This run uses the ASAP7 PDK with modified .lib files. The gates' delay, capacitance and power values were changed, so the results differ from those of the original ASAP7. The other PDK files (.lef, .gds, wire RC) are unchanged.

--- src/rtl/vc_pmem_arbiter.sv ---
// Arbitrates the single physical-memory line port between L2 requests and
// victim-cache writebacks, with same-address forwarding and bounded writeback deferral.
module vc_pmem_arbiter #(
  parameter int MAX_DEFER = 4
) (
  input  logic         clk,
  input  logic         reset,
  input  logic         l2_read,
  input  logic         l2_write,
  input  logic [11:0]  l2_address,
  input  logic [127:0] l2_wdata,
  output logic [127:0] l2_rdata,
  output logic         l2_resp,
  input  logic         vc_wb_req,
  input  logic [11:0]  vc_wb_address,
  input  logic [127:0] vc_wb_data,
  output logic         vc_wb_ack,
  output logic         pmem_read,
  output logic         pmem_write,
  output logic [15:0]  pmem_address,
  output logic [127:0] pmem_wdata,
  input  logic [127:0] pmem_rdata,
  input  logic         pmem_resp,
  output logic         l2_pmem_busy
);

  typedef enum logic [2:0] {IDLE, L2_RD, L2_WR, VC_WR, DONE} state_t;

  localparam logic [2:0] DEFER_MAX = 3'(MAX_DEFER);

  state_t        r_state;
  state_t        w_state_next;
  logic [2:0]    r_defer_cnt;
  logic [11:0]   r_addr;
  logic [127:0]  r_wdata;
  logic [127:0]  r_rdata;
  logic          r_served_vc;

  logic w_addr_eq;
  logic w_fwd_hit;
  logic w_wr_hazard;
  logic w_defer_full;
  logic w_l2_grant;
  logic w_vc_grant;
  logic w_fwd;

  assign w_addr_eq    = (l2_address == vc_wb_address);
  assign w_fwd_hit    = l2_read && vc_wb_req && w_addr_eq;
  assign w_wr_hazard  = l2_write && vc_wb_req && w_addr_eq;
  assign w_defer_full = (r_defer_cnt == DEFER_MAX);

  always_comb begin
    w_state_next = r_state;
    w_l2_grant   = 1'b0;
    w_vc_grant   = 1'b0;
    w_fwd        = 1'b0;
    case (r_state)
      IDLE: begin
        // Same-address hazards first: forward a read, drain the victim before a write.
        if (w_fwd_hit) begin
          w_state_next = DONE;
          w_l2_grant   = 1'b1;
          w_fwd        = 1'b1;
        end else if (w_wr_hazard || (vc_wb_req && w_defer_full)) begin
          w_state_next = VC_WR;
          w_vc_grant   = 1'b1;
        end else if (l2_read) begin
          w_state_next = L2_RD;
          w_l2_grant   = 1'b1;
        end else if (l2_write) begin
          w_state_next = L2_WR;
          w_l2_grant   = 1'b1;
        end else if (vc_wb_req) begin
          w_state_next = VC_WR;
          w_vc_grant   = 1'b1;
        end
      end
      L2_RD, L2_WR, VC_WR: begin
        if (pmem_resp) w_state_next = DONE;
      end
      DONE:    w_state_next = IDLE;
      default: w_state_next = IDLE;
    endcase
  end

  always_ff @(posedge clk) begin
    if (reset) begin
      r_state     <= IDLE;
      r_defer_cnt <= 3'd0;
      r_addr      <= 12'd0;
      r_wdata     <= 128'd0;
      r_rdata     <= 128'd0;
      r_served_vc <= 1'b0;
    end else begin
      r_state <= w_state_next;

      if (w_vc_grant) begin
        r_addr      <= vc_wb_address;
        r_wdata     <= vc_wb_data;
        r_served_vc <= 1'b1;
      end else if (w_l2_grant) begin
        r_served_vc <= 1'b0;
        if (w_fwd) begin
          r_rdata <= vc_wb_data;
        end else begin
          r_addr  <= l2_address;
          r_wdata <= l2_wdata;
        end
      end

      if (r_state == L2_RD && pmem_resp) r_rdata <= pmem_rdata;

      // Counts L2 wins over a waiting writeback; saturates so the force condition holds.
      if (w_vc_grant) begin
        r_defer_cnt <= 3'd0;
      end else if (r_state == IDLE && !vc_wb_req) begin
        r_defer_cnt <= 3'd0;
      end else if (w_l2_grant && vc_wb_req && !w_defer_full) begin
        r_defer_cnt <= r_defer_cnt + 3'd1;
      end
    end
  end

  assign pmem_read    = (r_state == L2_RD);
  assign pmem_write   = (r_state == L2_WR) || (r_state == VC_WR);
  assign pmem_address = {r_addr, 4'b0000};
  assign pmem_wdata   = r_wdata;
  assign l2_rdata     = r_rdata;
  assign l2_resp      = (r_state == DONE) && !r_served_vc;
  assign vc_wb_ack    = (r_state == DONE) && r_served_vc;
  assign l2_pmem_busy = (r_state != IDLE);

endmodule

--- config.mk ---
export PLATFORM = asap7
export DESIGN_NAME = vc_pmem_arbiter
export DESIGN_NICKNAME = d
export VERILOG_FILES = /design/src/rtl/vc_pmem_arbiter.sv
export SDC_FILE = /design/constraint.sdc
export NUM_CORES = 1
export LEC_CHECK = 0
export ABC_CLOCK_PERIOD_IN_PS = 460
export BC_NLDM_LIB_FILES = /design/modified/asap7sc7p5t_AO_RVT_FF_nldm_211120.lib /design/modified/asap7sc7p5t_INVBUF_RVT_FF_nldm_220122.lib /design/modified/asap7sc7p5t_OA_RVT_FF_nldm_211120.lib /design/modified/asap7sc7p5t_SIMPLE_RVT_FF_nldm_211120.lib /design/modified/asap7sc7p5t_SEQ_RVT_FF_nldm_220123.lib
export BUFFER_PORTS_ARGS = -buffer_cell BUFx4_ASAP7_75t_R
export CORE_ASPECT_RATIO = 0.5
export CORE_UTILIZATION = 40
export CORNER = BC
export CTS_CLUSTER_SIZE = 20
export DETAILED_ROUTE_END_ITERATION = 12
export PLACE_DENSITY = 0.68
export SLEW_MARGIN = 25
export SYNTH_ARGS = -nofsm -noshare
export SYNTH_HDL_FRONTEND = slang
export SYNTH_SLANG_ARGS = --single-unit
--- constraint.sdc ---
# times in ps, capacitances in fF
create_clock -name clk -period 460 [get_ports clk]
set_input_delay 46 -clock clk [delete_from_list [all_inputs] [get_ports clk]]
set_output_delay 46 -clock clk [all_outputs]
set_load 3 [all_outputs]
--- asap7_excerpts/config.mk ---
# Some lines of asap7/config.mk
# The design's config.mk overrides what is set with ?=.
export DONT_USE_CELLS          = *x1p*_ASAP7* *xp*_ASAP7*
export DONT_USE_CELLS          += SDF* ICG*
export IO_PLACER_H             ?= M4
export IO_PLACER_V             ?= M5
export PLACE_DENSITY ?= 0.60
export MIN_ROUTING_LAYER       ?= M2
export MIN_CLK_ROUTING_LAYER   ?= M4
export MAX_ROUTING_LAYER       ?= M7
--- asap7_excerpts/tech.lef ---
# Some lines of asap7/lef/asap7_tech_1x_201209.lef
LAYER M1
  TYPE ROUTING ;
  DIRECTION VERTICAL ;
  PITCH 0.036 ;
  WIDTH 0.018 ;
END M1
LAYER M2
  TYPE ROUTING ;
  DIRECTION HORIZONTAL ;
  WIDTH 0.018 ;
  PITCH 0.045 0.036 ;
END M2
LAYER M3
  TYPE ROUTING ;
  DIRECTION VERTICAL ;
  PITCH 0.036 ;
  WIDTH 0.018 ;
END M3
LAYER M4
  TYPE ROUTING ;
  DIRECTION HORIZONTAL ;
  PITCH 0.048 ;
  WIDTH 0.024 ;
END M4
LAYER M5
  TYPE ROUTING ;
  DIRECTION VERTICAL ;
  PITCH 0.048 ;
  WIDTH 0.024 ;
END M5
LAYER M6
  TYPE ROUTING ;
  DIRECTION HORIZONTAL ;
  PITCH 0.064 ;
  WIDTH 0.032 ;
END M6
LAYER M7
  TYPE ROUTING ;
  DIRECTION VERTICAL ;
  PITCH 0.064 ;
  WIDTH 0.032 ;
  TYPE ROUTING ;
  DIRECTION VERTICAL ;
END M7
# Some lines of asap7/lef/asap7sc7p5t_28_R_1x_220121a.lef
SITE asap7sc7p5t
  CLASS CORE ;
  SIZE 0.054 BY 0.270 ;
END asap7sc7p5t
--- asap7_excerpts/setRC.tcl ---
# Some lines of asap7/setRC.tcl
# Resistance in kohm and capacitance in fF, per um of wire. Final timing uses extracted values instead.
set_layer_rc -layer M2 -resistance 4.62311E-02 -capacitance 1.84542E-01
set_layer_rc -layer M3 -resistance 3.63251E-02 -capacitance 1.53955E-01
set_layer_rc -layer M4 -resistance 2.03083E-02 -capacitance 1.89434E-01
set_layer_rc -layer M5 -resistance 1.93005E-02 -capacitance 1.71593E-01
set_layer_rc -layer M6 -resistance 1.18619E-02 -capacitance 1.76146E-01
set_layer_rc -layer M7 -resistance 1.25311E-02 -capacitance 1.47030E-01
set_wire_rc -signal -resistance 3.23151E-02 -capacitance 1.73323E-01
set_wire_rc -clock -resistance 5.13971E-02 -capacitance 1.44549E-01
--- asap7_excerpts/modified/cells.lib ---
/* Modified .lib (not the original ASAP7 values) */
/* Excerpt of the modified library that the flow read. It holds, for a selection of cell families,
   the type with the most total area after synthesis (run 1). Some cells of the worst setup path
   after layout (run 1) are included. Some of that path's arcs have their delay table, with only the
   index points near the path's slews and loads. Further tables are examples, with their first few
   index points only. All files have the units and conditions of the first. Other cells, attributes
   and tables are omitted. */
/* /design/modified/asap7sc7p5t_AO_RVT_FF_nldm_211120.lib (modified) */
library (asap7sc7p5t_AO_RVT_FF_nldm_211120) {
  delay_model : table_lookup;
  capacitive_load_unit (1,ff);
  leakage_power_unit : "1pW";
  time_unit : "1ps";
  voltage_unit : "1V";
  nom_voltage : 0.77;
  lu_table_template (delay_template_7x7_x1) {
    variable_1 : input_net_transition;
    variable_2 : total_output_net_capacitance;
  }
  cell (AO221x1_ASAP7_75t_R) {
    area : 0.1458;
    leakage_power () {
      value : 162.255;
    }
    pin (Y) {
      direction : output;
      function : "(A1 * A2) + (B1 * B2) + (C)";
      max_capacitance : 46.08;
      timing () {
        related_pin : "A1";
        timing_sense : positive_unate;
        timing_type : combinational;
        cell_rise (delay_template_7x7_x1) {
          index_1 ("5, 10");
          index_2 ("0.72, 1.44, 2.88");
          values ( \
            "15.5184, 17.5099, 20.9322", \
            "16.5618, 18.556, 21.9884" \
          );
        }
      }
    }
    pin (A1) {
      direction : input;
      capacitance : 0.471958;
    }
    pin (A2) {
      direction : input;
      capacitance : 0.441191;
    }
    pin (B1) {
      direction : input;
      capacitance : 0.513392;
    }
    pin (B2) {
      direction : input;
      capacitance : 0.483827;
    }
    pin (C) {
      direction : input;
      capacitance : 0.480971;
    }
  }
}
/* /design/modified/asap7sc7p5t_INVBUF_RVT_FF_nldm_220122.lib (modified) */
library (asap7sc7p5t_INVBUF_RVT_FF_nldm_211120) {
  lu_table_template (delay_template_7x7_x1) {
    variable_1 : input_net_transition;
    variable_2 : total_output_net_capacitance;
  }
  power_lut_template (power_template_7x7_x1) {
    variable_1 : input_transition_time;
    variable_2 : total_output_net_capacitance;
  }
  cell (BUFx2_ASAP7_75t_R) {
    area : 0.0729;
    leakage_power () {
      value : 155.692;
    }
    pin (Y) {
      direction : output;
      function : "A";
      max_capacitance : 92.16;
      internal_power () {
        related_pin : "A";
        rise_power (power_template_7x7_x1) {
          index_1 ("5, 10, 20");
          index_2 ("1.44, 2.88, 5.76");
          values ( \
            "0.184752, 0.193183, 0.202132", \
            "0.179222, 0.186563, 0.195082", \
            "0.174526, 0.179655, 0.184219" \
          );
        }
      }
    }
    pin (A) {
      direction : input;
      capacitance : 0.55396;
    }
  }
  cell (BUFx4_ASAP7_75t_R) {
    area : 0.10206;
    pin (Y) {
      direction : output;
      function : "A";
      max_capacitance : 184.32;
      timing () {
        related_pin : "A";
        timing_sense : positive_unate;
        timing_type : combinational;
        cell_rise (delay_template_7x7_x1) {
          index_1 ("160, 320");
          index_2 ("2.88, 5.76");
          values ( \
            "51.4761, 55.1487", \
            "64.2645, 68.3757" \
          );
        }
      }
    }
    pin (A) {
      direction : input;
      capacitance : 0.558687;
    }
  }
  cell (BUFx6f_ASAP7_75t_R) {
    area : 0.1458;
    pin (Y) {
      direction : output;
      function : "A";
      max_capacitance : 184.32;
      timing () {
        related_pin : "A";
        timing_sense : positive_unate;
        timing_type : combinational;
        cell_rise (delay_template_7x7_x1) {
          index_1 ("20, 40, 80");
          index_2 ("46.08, 92.16");
          values ( \
            "42.2402, 66.7238", \
            "46.5385, 71.0549", \
            "51.9554, 76.596" \
          );
        }
      }
    }
    pin (A) {
      direction : input;
      capacitance : 1.27983;
    }
  }
  cell (INVx1_ASAP7_75t_R) {
    area : 0.04374;
    leakage_power () {
      value : 36.8563;
    }
    pin (Y) {
      direction : output;
      function : "!A";
      max_capacitance : 46.08;
      timing () {
        related_pin : "A";
        timing_sense : negative_unate;
        timing_type : combinational;
        cell_rise (delay_template_7x7_x1) {
          index_1 ("20, 40");
          index_2 ("0.72, 1.44, 2.88");
          values ( \
            "10.163, 13.5189, 18.8069", \
            "13.5516, 18.0019, 25.0856" \
          );
        }
      }
    }
    pin (A) {
      direction : input;
      capacitance : 0.60167;
    }
  }
}
/* /design/modified/asap7sc7p5t_OA_RVT_FF_nldm_211120.lib (modified) */
library (asap7sc7p5t_OA_RVT_FF_nldm_211120) {
  lu_table_template (delay_template_7x7_x1) {
    variable_1 : input_net_transition;
    variable_2 : total_output_net_capacitance;
  }
  power_lut_template (power_template_7x7_x1) {
    variable_1 : input_transition_time;
    variable_2 : total_output_net_capacitance;
  }
  cell (OA211x2_ASAP7_75t_R) {
    area : 0.11664;
    leakage_power () {
      value : 118.66;
    }
    pin (Y) {
      direction : output;
      function : "(A1 * B * C) + (A2 * B * C)";
      max_capacitance : 92.16;
      timing () {
        related_pin : "A1";
        timing_sense : positive_unate;
        timing_type : combinational;
        cell_rise (delay_template_7x7_x1) {
          index_1 ("5, 10");
          index_2 ("1.44, 2.88, 5.76");
          values ( \
            "24.9731, 28.6941, 34.8398", \
            "26.8045, 30.4021, 36.5773" \
          );
        }
      }
      internal_power () {
        related_pin : "C";
        when : "(!A1 * A2 * B)";
        rise_power (power_template_7x7_x1) {
          index_1 ("5, 10");
          index_2 ("1.44, 2.88");
          values ( \
            "0.178985, 0.183664", \
            "0.177325, 0.181845" \
          );
        }
      }
    }
    pin (A1) {
      direction : input;
      capacitance : 0.470814;
    }
    pin (A2) {
      direction : input;
      capacitance : 0.496265;
    }
    pin (B) {
      direction : input;
      capacitance : 0.380205;
    }
    pin (C) {
      direction : input;
      capacitance : 0.389117;
    }
  }
}
/* /design/modified/asap7sc7p5t_SIMPLE_RVT_FF_nldm_211120.lib (modified) */
library (asap7sc7p5t_SIMPLE_RVT_FF_nldm_250407) {
  lu_table_template (delay_template_7x7) {
    variable_1 : input_net_transition;
    variable_2 : total_output_net_capacitance;
  }
  cell (AND2x2_ASAP7_75t_R) {
    area : 0.08748;
    cell_leakage_power : 120.634;
    leakage_power () {
      value : 120.634;
    }
    pin (Y) {
      direction : output;
      function : "(A * B)";
      max_capacitance : 92.16;
    }
    pin (A) {
      direction : input;
      capacitance : 0.475043;
    }
    pin (B) {
      direction : input;
      capacitance : 0.484689;
    }
  }
  cell (AND3x2_ASAP7_75t_R) {
    area : 0.10206;
    pin (Y) {
      direction : output;
      function : "(A * B * C)";
      max_capacitance : 92.16;
      timing () {
        related_pin : "C";
        timing_sense : positive_unate;
        timing_type : combinational;
        cell_rise (delay_template_7x7) {
          index_1 ("10, 20");
          index_2 ("5.76, 11.52");
          values ( \
            "24.3568, 31.3435", \
            "25.4116, 32.3992" \
          );
        }
      }
    }
    pin (A) {
      direction : input;
      capacitance : 0.549466;
    }
    pin (B) {
      direction : input;
      capacitance : 0.514361;
    }
    pin (C) {
      direction : input;
      capacitance : 0.542235;
    }
  }
  cell (NAND2x1_ASAP7_75t_R) {
    area : 0.08748;
    cell_leakage_power : 130.711;
    leakage_power () {
      value : 130.711;
    }
    pin (Y) {
      direction : output;
      function : "(!A) + (!B)";
      max_capacitance : 46.08;
      timing () {
        related_pin : "A";
        timing_sense : negative_unate;
        timing_type : combinational;
        cell_rise (delay_template_7x7) {
          index_1 ("5, 10");
          index_2 ("0.72, 1.44, 2.88");
          values ( \
            "5.42846, 6.83004, 9.55451", \
            "6.57579, 7.98574, 10.7288" \
          );
        }
      }
    }
    pin (A) {
      direction : input;
      capacitance : 1.07898;
    }
    pin (B) {
      direction : input;
      capacitance : 1.08055;
    }
  }
  cell (NOR2x1_ASAP7_75t_R) {
    area : 0.08748;
    cell_leakage_power : 76.6077;
    leakage_power () {
      value : 76.6077;
    }
    pin (Y) {
      direction : output;
      function : "(!A * !B)";
      max_capacitance : 46.08;
      timing () {
        related_pin : "A";
        timing_sense : negative_unate;
        timing_type : combinational;
        cell_rise (delay_template_7x7) {
          index_1 ("5, 10, 20");
          index_2 ("0.72, 1.44, 2.88");
          values ( \
            "6.6585, 8.51233, 12.1382", \
            "7.85451, 9.76751, 13.4115", \
            "9.39535, 11.6762, 15.7253" \
          );
        }
      }
    }
    pin (A) {
      direction : input;
      capacitance : 0.893341;
    }
    pin (B) {
      direction : input;
      capacitance : 0.905436;
    }
  }
  cell (OR4x1_ASAP7_75t_R) {
    area : 0.10206;
    cell_leakage_power : 128.385;
    leakage_power () {
      value : 128.385;
    }
    pin (Y) {
      direction : output;
      function : "(A) + (B) + (C) + (D)";
      max_capacitance : 46.08;
      timing () {
        related_pin : "A";
        timing_sense : positive_unate;
        timing_type : combinational;
        cell_rise (delay_template_7x7) {
          index_1 ("5, 10, 20");
          index_2 ("0.72, 1.44, 2.88");
          values ( \
            "12.4857, 15.0636, 19.8984", \
            "14.2697, 16.8507, 21.6996", \
            "16.7288, 19.3614, 24.2515" \
          );
        }
      }
    }
    pin (A) {
      direction : input;
      capacitance : 0.446712;
    }
    pin (B) {
      direction : input;
      capacitance : 0.417279;
    }
    pin (C) {
      direction : input;
      capacitance : 0.416387;
    }
    pin (D) {
      direction : input;
      capacitance : 0.428701;
    }
  }
  cell (TIELOx1_ASAP7_75t_R) {
    area : 0.04374;
    cell_leakage_power : 1.80223;
    leakage_power () {
      value : 1.80223;
    }
    pin (L) {
      direction : output;
      function : "0";
    }
  }
  cell (XNOR2x2_ASAP7_75t_R) {
    area : 0.16038;
    cell_leakage_power : 321.079;
    leakage_power () {
      value : 321.079;
    }
    pin (Y) {
      direction : output;
      function : "(A * B) + (!A * !B)";
      max_capacitance : 92.16;
      timing () {
        related_pin : "A";
        timing_sense : non_unate;
        timing_type : combinational;
        cell_rise (delay_template_7x7) {
          index_1 ("5, 10, 20");
          index_2 ("1.44, 2.88, 5.76");
          values ( \
            "19.4912, 21.6225, 25.4491", \
            "20.5773, 22.7137, 26.5364", \
            "22.4781, 24.6118, 28.4444" \
          );
        }
      }
    }
    pin (A) {
      direction : input;
      capacitance : 1.04977;
    }
    pin (B) {
      direction : input;
      capacitance : 0.98391;
    }
  }
}
/* /design/modified/asap7sc7p5t_SEQ_RVT_FF_nldm_220123.lib (modified) */
library (asap7sc7p5t_SEQ_RVT_FF_nldm_220123) {
  lu_table_template (delay_template_7x7) {
    variable_1 : input_net_transition;
    variable_2 : total_output_net_capacitance;
  }
  power_lut_template (passive_power_template_7x1) {
    variable_1 : input_transition_time;
  }
  cell (DFFHQNx1_ASAP7_75t_R) {
    area : 0.2916;
    leakage_power () {
      value : 296.875;
    }
    pin (QN) {
      direction : output;
      function : "IQN";
      max_capacitance : 46.08;
      timing () {
        related_pin : "CLK";
        timing_sense : non_unate;
        timing_type : rising_edge;
        cell_fall (delay_template_7x7) {
          index_1 ("10, 20, 40");
          index_2 ("1.44, 2.88, 5.76");
          values ( \
            "35.4512, 40.9402, 49.3563", \
            "38.0314, 43.5147, 51.9335", \
            "41.7566, 47.2386, 55.6572" \
          );
        }
      }
    }
    pin (CLK) {
      direction : input;
      capacitance : 0.454149;
      internal_power () {
        when : "(!D * !QN)";
        fall_power (passive_power_template_7x1) {
          index_1 ("5, 10, 20");
          values ( \
            "0.751836, 0.745767, 0.740366" \
          );
        }
      }
    }
    pin (D) {
      direction : input;
      capacitance : 0.540574;
    }
    ff (IQN,IQNN) {
      clocked_on : "CLK";
      next_state : "!D";
    }
  }
}
The following results are with the modified .lib, not the original.
**Use of the excerpt's cells after synthesis (run 1)**

Instances and area:

| cell type | count | total area (um^2) |
|---|---|---|
| DFFHQNx1 | 275 | 80.190 |
| OA211x2 | 268 | 31.260 |
| BUFx2 | 344 | 25.078 |
| AO221x1 | 129 | 18.808 |
| NAND2x1 | 144 | 12.597 |
| AND2x2 | 142 | 12.422 |
| INVx1 | 278 | 12.160 |
| NOR2x1 | 133 | 11.635 |
| XNOR2x2 | 13 | 2.085 |
| BUFx6f | 9 | 1.312 |
| OR4x1 | 6 | 0.612 |
| TIELOx1 | 1 | 0.044 |
| other types (18) | 274 | 25.880 |
| total | 2,016 | 234.082 |

**Worst setup path after layout (run 1), arc by arc**

Loads are pin plus wire capacitance. Wire resistance can move a delay away from a plain table lookup.

- Path kind: reg-to-output
- Clock arrival at the launching flip-flop: 77.1 ps

Arc by arc:

| cell type | arc | edges | wire delay to the input (ps) | slew at the input (ps) | load capacitance (fF) | arc delay (ps) |
|---|---|---|---|---|---|---|
| DFFHQNx1 | CLK->QN | rise->fall | 0.0 | 14.0 | 3.49 | 43.6 |
| INVx1 | A->Y | fall->rise | 0.3 | 27.1 | 0.58 | 10.6 |
| AND3x2 | C->Y | rise->rise | 0.0 | 12.2 | 7.51 | 25.5 |
| BUFx6f | A->Y | rise->rise | 2.2 | 26.5 | 90.50 | 53.7 |
| BUFx4 | A->Y | rise->rise | 38.0 | 167.5 | 3.19 | 52.4 |

- Data arrival time: 303.7 ps
- Required time: 414.0 ps
- Slack: 110.3 ps

The following results are with the modified .lib, not the original.
==> flow_metrics.py, run 1 <==
metrics = {
    "run_status": {
        "outcome": "completed",
    },
    "cts": {
        "cts-root-buf": "BUFx8",
        "clock_path_buffers": 3,
        "cts_tree": "built",
        "cts_resized": 0,
        "cts_sinks": 275,
        "htree_levels": 1,
        "numCtsBuffers": 17,
        "path_clk_slew_ps": 14,
        "clock_latency_ps": 79,
    },
    "timing": {
        "skew_ps": 7.00,
        "hold_viol": 0,
        "clock.fmax_ghz": 2.86,
        "fin_ws_ps": 110,
        "period_needed_ps": 350,
        "slew_headroom_pct": 36.6,
        "fin_setup_tns_ps": 0,
        "rsz0062_at_grt": "no",
        "min_period_over_period_pct": 76.0,
        "finalSetupViolCount": 0,
        "finalMaxSlewViolations": 0,
        "tightest_slew_ps": 203,
    },
    "detailed_routing": {
        "wl_m3_microns": 3350,
        "first_pass_iters": 5,
        "vias": 19700,
        "wl_m2_microns": 2420,
        "drt_iter0_markers": 832,
        "wl_m4_microns": 751,
        "avgViaCountPerCell": 7.54,
        "ant_nets": 0,
        "wirelength_microns": 7590,
        "wl_per_cell_microns": 2.91,
        "drc_errors": 0,
    },
    "critical_path": {
        "reg2reg_from": "r_state[1]",
        "cp.arrival_ps": 304,
        "cp-startpoint": "r_state[0]",
        "cp-end-kind": "output pin",
        "worstSetupStartpointType": "flip-flop",
        "critPathMaxFanout": 124,
        "worstSetupPathType": "reg2out",
        "required_ps": 414,
    },
    "global_route": {
        "gr-total-overflow": 0,
        "grt_pass1_vias": 18300,
        "grt_pass1_wl_microns": 10800,
        "grt_max_degree": 125,
        "track_usage_pct": 12.6,
    },
    "run": {
        "cap_violations": 0,
    },
    "synthesis": {
        "seq_area_frac_synth_pct": 34.3,
        "ys_warn_count": 1,
        "synthCells": 2016,
        "syn_area_sq_um": 234,
        "syn_area_per_cell_sq_um": 0.116,
        "yosysUniqueCellTypes": 30,
        "synth_seq_cells": 275,
    },
    "cells_and_area": {
        "fin_cells": 2610,
        "final_area_sq_um": 295,
        "syn_to_final_growth_pct": 25.8,
        "drive_gt1_share_pct": 53.6,
        "antenna_cells": 0,
        "layout.nets": 2865,
    },
    "place": {
        "place_hpwl_microns": 5550,
        "dp.cells": 2456,
        "place_ws_ps": 104,
        "dpl_cell_area_sq_um": 279,
        "port_buffers": 686,
        "gp_congestion": 0.599,
    },
    "die": {
        "dieArea_sq_um": 692,
        "start_util_pct": 40.3,
        "die_h_microns": 19.1,
        "fp.dieW_microns": 36.2,
        "core-area_sq_um": 581,
        "rows": 63,
        "num_io_pins": 691,
    },
    "hold_path": {
        "min_path_type": "in2reg",
        "min-delay-start": "vc_wb_data[126]",
    },
    "power_and_ir_drop": {
        "ir_drop_uv": 4220,
        "leakagePower_nw": 333,
        "power.density_nw_per_um2": 9370,
    },
}
[critical path, stage by stage, from the launching register on]
cell and delay [ps]:
DFFHQNx1 44, INVx1 11, AND3x2 25, BUFx6f 54, BUFx4 52
[where the power goes]
group | internal [mW] | total [mW] | leakage, nW | switching (mW)
clock network | 0.275 | 0.580 | 9.83 | 0.305
logic | 0.544 | 0.995 | 236 | 0.450
registers | 1.11 | 1.19 | 87.7 | 0.0763
[registers in the layout, indices dropped and copies added, names as in the netlist]
signal	count
pmem_wdata	128
r_defer_cnt	3
l2_rdata	128
r_served_vc	1
r_addr	12
r_state	3
[Yosys cell counts (all sizes together)]
cell type | instances | area [sq um]
AO32 | 1 | 0.117
NOR2 | 133 | 11.6
AND2 | 142 | 12.4
DFFHQN | 275 | 80.2
OA31 | 1 | 0.219
AND5 | 2 | 0.233
BUF | 434 | 33.7
AO221 | 129 | 18.8
AOI21 | 3 | 0.350
OR3 | 6 | 0.525
OA211 | 268 | 31.3
AOI211 | 1 | 0.175
OA21 | 3 | 0.306
TIELO | 1 | 0.0437
NOR3 | 1 | 0.160
AND4 | 6 | 0.612
OR4 | 6 | 0.612
INV | 278 | 12.2
AO31 | 1 | 0.233
OR5 | 1 | 0.117
AO21 | 145 | 12.7
AND3 | 6 | 0.525
XOR2 | 12 | 1.92
XNOR2 | 13 | 2.08
NAND2 | 144 | 12.6
OR2 | 1 | 0.0875
OAI21 | 3 | 0.350
[layer usage]
metal | vias up | part of all wire (%) | global-route usage (%)
M1 | 7331 | - | -
M5 | 0 | 14 | 9.36
M3 | 1692 | 44 | 24.1
M7 | - | 0 | 0
M4 | 753 | 9.9 | 3.95
M2 | 9893 | 32 | 25.1
M6 | 0 | 0 | 0
[metrics by stage]
| stage | utilization (%) | hold WS [ps] | power, mW |
|---|---|---|---|
| 3_5_place_dp | 48.0 | 38.5 | 2.18 |
| 2_1_floorplan | - | 37.7 | 1.94 |
| 4_1_cts | 50.7 | 2.35 | 2.77 |
| 5_1_grt | 50.7 | 2.65 | 2.84 |
| 3_3_place_gp | 48.0 | 38.6 | 2.18 |
| 6_report | 50.7 | 8.30 | 2.76 |
[timing repair]
action,CTS,global route
setup endpoints to repair,0,0
setup buffers,0,0
hold endpoints to repair,131,0
hold buffers,134,0
[cells by family (layout without fill, tap and decap cells)]
| family | Yosys count | count (layout) | synth area share (%) |
|---|---|---|---|
| buffers and inverters | 712 | 1145 | 19.6 |
| AND/OR/NAND/NOR | 448 | 448 | 16.9 |
| XOR/XNOR | 25 | 25 | 1.71 |
| other | 1 | 4 | 0.0187 |
| AO/OA/AOI/OAI | 555 | 555 | 27.6 |
| flip-flops | 275 | 275 | 34.3 |
[path summary, 6_finish.rpt]
| kind | endpoint | slack [ps] | cells after the start |
|---|---|---|---|
| max | pmem_read | 110 | 4 |
| min | l2_rdata[126] | 8 | 4 |
| max reg2reg | pmem_wdata[8] | 144 | 7 |
| min reg2reg | pmem_wdata[41] | 39 | 2 |
[layout by cell type (no fill, tap or decap), types with 3 or more instances in the layout]
master,instances
BUFx4,686
INVx1,277
DFFHQNx1,275
OA211x2,268
AO21x1,145
NAND2x1,143
AND2x2,142
BUFx2,134
NOR2x1,133
AO221x1,128
BUFx16f,14
BUFx3,14
XNOR2x2,13
XOR2x2,12
BUFx6f,12
AND4x1,6
OR4x1,6
OR3x1,5
AND3x1,5
TIELOx1,4
BUFx8,4
OA21x2,3
OAI21x1,3
AOI21x1,3
[area by class of cell]
cell class | count | area (sq um)
repair buffers | 847 | 83.2
multi-input cells | 1028 | 108
flip-flops and latches | 275 | 80.2
inverters | 278 | 12.2
clock inverters | 1 | 0.321
tie cells | 4 | 0.175
clock buffers | 19 | 5.42
well taps | 158 | 4.61
fillers | 2976 | 287
Power figures use the tool's default switching activity.
==> run 2: changes to the inputs <==
--- a/config.mk
+++ b/config.mk
@@ -5,7 +5,7 @@
 export SDC_FILE = /design/constraint.sdc
 export NUM_CORES = 1
 export LEC_CHECK = 0
-export ABC_CLOCK_PERIOD_IN_PS = 460
+export ABC_CLOCK_PERIOD_IN_PS = 310
 export BC_NLDM_LIB_FILES = /design/modified/asap7sc7p5t_AO_RVT_FF_nldm_211120.lib /design/modified/asap7sc7p5t_INVBUF_RVT_FF_nldm_220122.lib /design/modified/asap7sc7p5t_OA_RVT_FF_nldm_211120.lib /design/modified/asap7sc7p5t_SIMPLE_RVT_FF_nldm_211120.lib /design/modified/asap7sc7p5t_SEQ_RVT_FF_nldm_220123.lib
 export BUFFER_PORTS_ARGS = -buffer_cell BUFx4_ASAP7_75t_R
 export CORE_ASPECT_RATIO = 0.5
@@ -13,7 +13,7 @@
 export CORNER = BC
 export CTS_CLUSTER_SIZE = 20
 export DETAILED_ROUTE_END_ITERATION = 12
-export PLACE_DENSITY = 0.68
+export PLACE_DENSITY = 0.7
 export SLEW_MARGIN = 25
 export SYNTH_ARGS = -nofsm -noshare
 export SYNTH_HDL_FRONTEND = slang
==> constraint.sdc (replaced) <==
# times in ps, capacitances in fF
create_clock -name clk -period 310 [get_ports clk]
set_input_delay 31 -clock clk [delete_from_list [all_inputs] [get_ports clk]]
set_output_delay 31 -clock clk [all_outputs]
set_load 3 [all_outputs]
The following results are with the modified .lib, not the original.
==> run 2 against run 1 <==
Net effect: combinational power grew 69%; final area grew 13%; clock power grew 43%; global-route usage grew 0.60 points; utilization grew 6.5 points; sequential power grew 48%; die area is the same; non-clock buffer count grew 502; register-to-register slack lost 130 ps; routed wire length grew 5.3%; flip-flop and latch count is the same; final cell count grew 19%; critical endpoint is now l2_rdata[40]; highest routed layer is now M7.
==> flow_metrics.py, run 2 (synthesized netlist as in run 1, its figures left out) <==
metrics = {
    "detailed_routing": {
        "wl_per_cell_microns": 2.57,
        "drt_iter0_markers": 673,
        "vias": 22100,
        "wirelength_microns": 7980,
        "wl_m2_microns": 2340,
        "avgViaCountPerCell": 7.12,
        "drc_errors": 0,
        "wl_m3_microns": 3760,
        "ant_nets": 0,
        "first_pass_iters": 5,
        "wl_m4_microns": 938,
    },
    "cts": {
        "cts_tree": "built",
        "cts_sinks": 275,
        "clock_path_buffers": 3,
        "htree_levels": 1,
        "cts-root-buf": "BUFx8",
        "numCtsBuffers": 17,
        "path_clk_slew_ps": 16,
        "clock_latency_ps": 79,
    },
    "critical_path": {
        "cp-startpoint": "r_state[1]",
        "reg2reg_slack_ps": 15,
        "max_stage_delay_ps": 48,
        "cp-end-kind": "flip-flop",
        "rr_endpoint": "l2_rdata[40]",
        "crit_chain": "AND4x1 > AND5x2 > BUFx24 > NOR2x1 > AO221x1 > OA211x2 > BUFx2",
        "crit_slowest_cell": "DFFHQNx1",
        "critPathBufInv": 2,
        "crit_end": "l2_rdata[40]",
        "rr_worst_depth": 7,
        "worstSetupPathType": "reg2reg",
        "cp_top_family": "simple AND/OR/NAND/NOR gates",
        "reg2reg_from": "r_state[1]",
        "worstSetupStartpointType": "flip-flop",
        "cp.arrival_ps": 367,
        "path_depth": 7,
        "critPathMaxFanout": 82,
        "required_ps": 381,
    },
    "die": {
        "dieArea_sq_um": 692,
        "num_io_pins": 691,
        "fp.dieW_microns": 36.2,
        "core-area_sq_um": 581,
        "rows": 63,
        "die_h_microns": 19.1,
        "start_util_pct": 40.3,
    },
    "timing": {
        "slew_headroom_pct": 38.5,
        "whs_ps": 3.00,
        "finalMaxSlewViolations": 0,
        "tightest_slew_ps": 197,
        "clock.fmax_ghz": 3.39,
        "period_needed_ps": 295,
        "hold_viol": 0,
        "rsz0062_at_grt": "no",
        "finalSetupViolCount": 0,
        "min_period_over_period_pct": 95.2,
        "skew_ps": 8.31,
        "fin_setup_tns_ps": 0,
    },
    "place": {
        "port_buffers": 686,
        "gp_congestion": 0.594,
        "place_hpwl_microns": 5720,
        "dpl_cell_area_sq_um": 282,
    },
    "run": {
        "cap_violations": 0,
    },
    "cells_and_area": {
        "multi_input_area_sq_um": 108,
        "syn_to_final_growth_pct": 41.9,
        "layout.nets": 3367,
        "antenna_cells": 0,
        "final_cell_mix": "BUFx4 (686), BUFx2 (613), INVx1 (277)",
        "fill_cells": 2909,
        "fin_util_pct": 57.1,
        "seqCellArea_sq_um": 80.2,
        "final_common_cell": "BUFx4",
        "drive_gt1_share_pct": 61.5,
        "final_area_sq_um": 332,
    },
    "global_route": {
        "grt_pass1_vias": 20700,
        "grt_pass1_wl_microns": 11400,
        "grt_max_degree": 83,
        "gr-total-overflow": 0,
        "track_usage_pct": 13.2,
    },
    "power_and_ir_drop": {
        "ir_drop_uv": 6560,
        "leakagePower_nw": 380,
        "power.density_nw_per_um2": 12800,
    },
    "run_status": {
        "outcome": "completed",
    },
    "hold_path": {
        "min_path_type": "in2reg",
    },
}
## run 2: cell types whose count changed in the layout (fill, tap and decap cells not counted)
cell,delta
BUFx2,+479
BUFx6f,+15
BUFx3,+7
BUFx12,-1
BUFx24,+1
BUFx8,-1
CKINVDCx8,-1
INVx4,+1
## run 2: worst reg2reg max path, delay by kind of cell, from the launching register on
| kind | cells | stage delay (ps) |
|---|---|---|
| and+or+nand+nor | 3 | 143 |
| AOI/OAI and AO/OA | 2 | 52 |
| buffers and inverters | 2 | 46 |
| DFF | 1 | 48 |
## run 2: where the power goes
| group | internal [mW] | switching [mW] |
|---|---|---|
| Clock | 0.376 | 0.450 |
| Combinational | 0.941 | 0.735 |
| Sequential | 1.65 | 0.116 |
| Total | 2.96 | 1.30 |
## run 2: cell type report
class | count | area share [%]
clock inverter | 1 | 0.0263
tap | 158 | 1.39
multi-input combinational | 1028 | 32.7
tie | 4 | 0.0527
sequential | 275 | 24.1
clock buffer | 17 | 1.51
inverter | 278 | 3.67
timing repair buffer | 1349 | 36.5
## run 2: metal layers
metal | global-route usage [%] | share of wire (%) | vias up
M1 | - | - | 8333
M7 | 0.0736 | 0.063 | -
M4 | 3.71 | 12 | 782
M2 | 25.9 | 29 | 10900
M6 | 0 | 0 | 4
M5 | 8.66 | 12 | 6
M3 | 26.7 | 47 | 2073
## run 2: repair_timing
| action | CTS | global route |
|---|---|---|
| endpoints found under the hold margin | 273 | 71 |
| setup buffers | 0 | 0 |
| gates resized for setup | 0 | 0 |
| hold buffers | 500 | 113 |
## run 2: worst min path at each step
stage | start | endpoint | slack [ps] | depth (start not counted)
2_1_floorplan | reset | r_state[0] | 25 | 1
5_1_grt | pmem_rdata[83] | l2_rdata[83] | 0.1 | 3
3_5_place_dp | pmem_wdata[41] | pmem_wdata[41] | 41 | 2
3_3_place_gp | pmem_wdata[41] | pmem_wdata[41] | 41 | 2
4_1_cts | l2_wdata[7] | pmem_wdata[7] | -4 | 3
6_report | pmem_rdata[88] | l2_rdata[88] | 3 | 3
## run 2: per-stage QoR
stage	cells	total power [mW]	setup slack, ps
2_1_floorplan	2019	2.87	52.1
3_3_place_gp	2479	3.24	16.0
3_5_place_dp	2479	3.25	14.1
4_1_cts	2997	4.21	33.4
5_1_grt	3110	4.37	16.9
6_report	3110	4.27	14.8
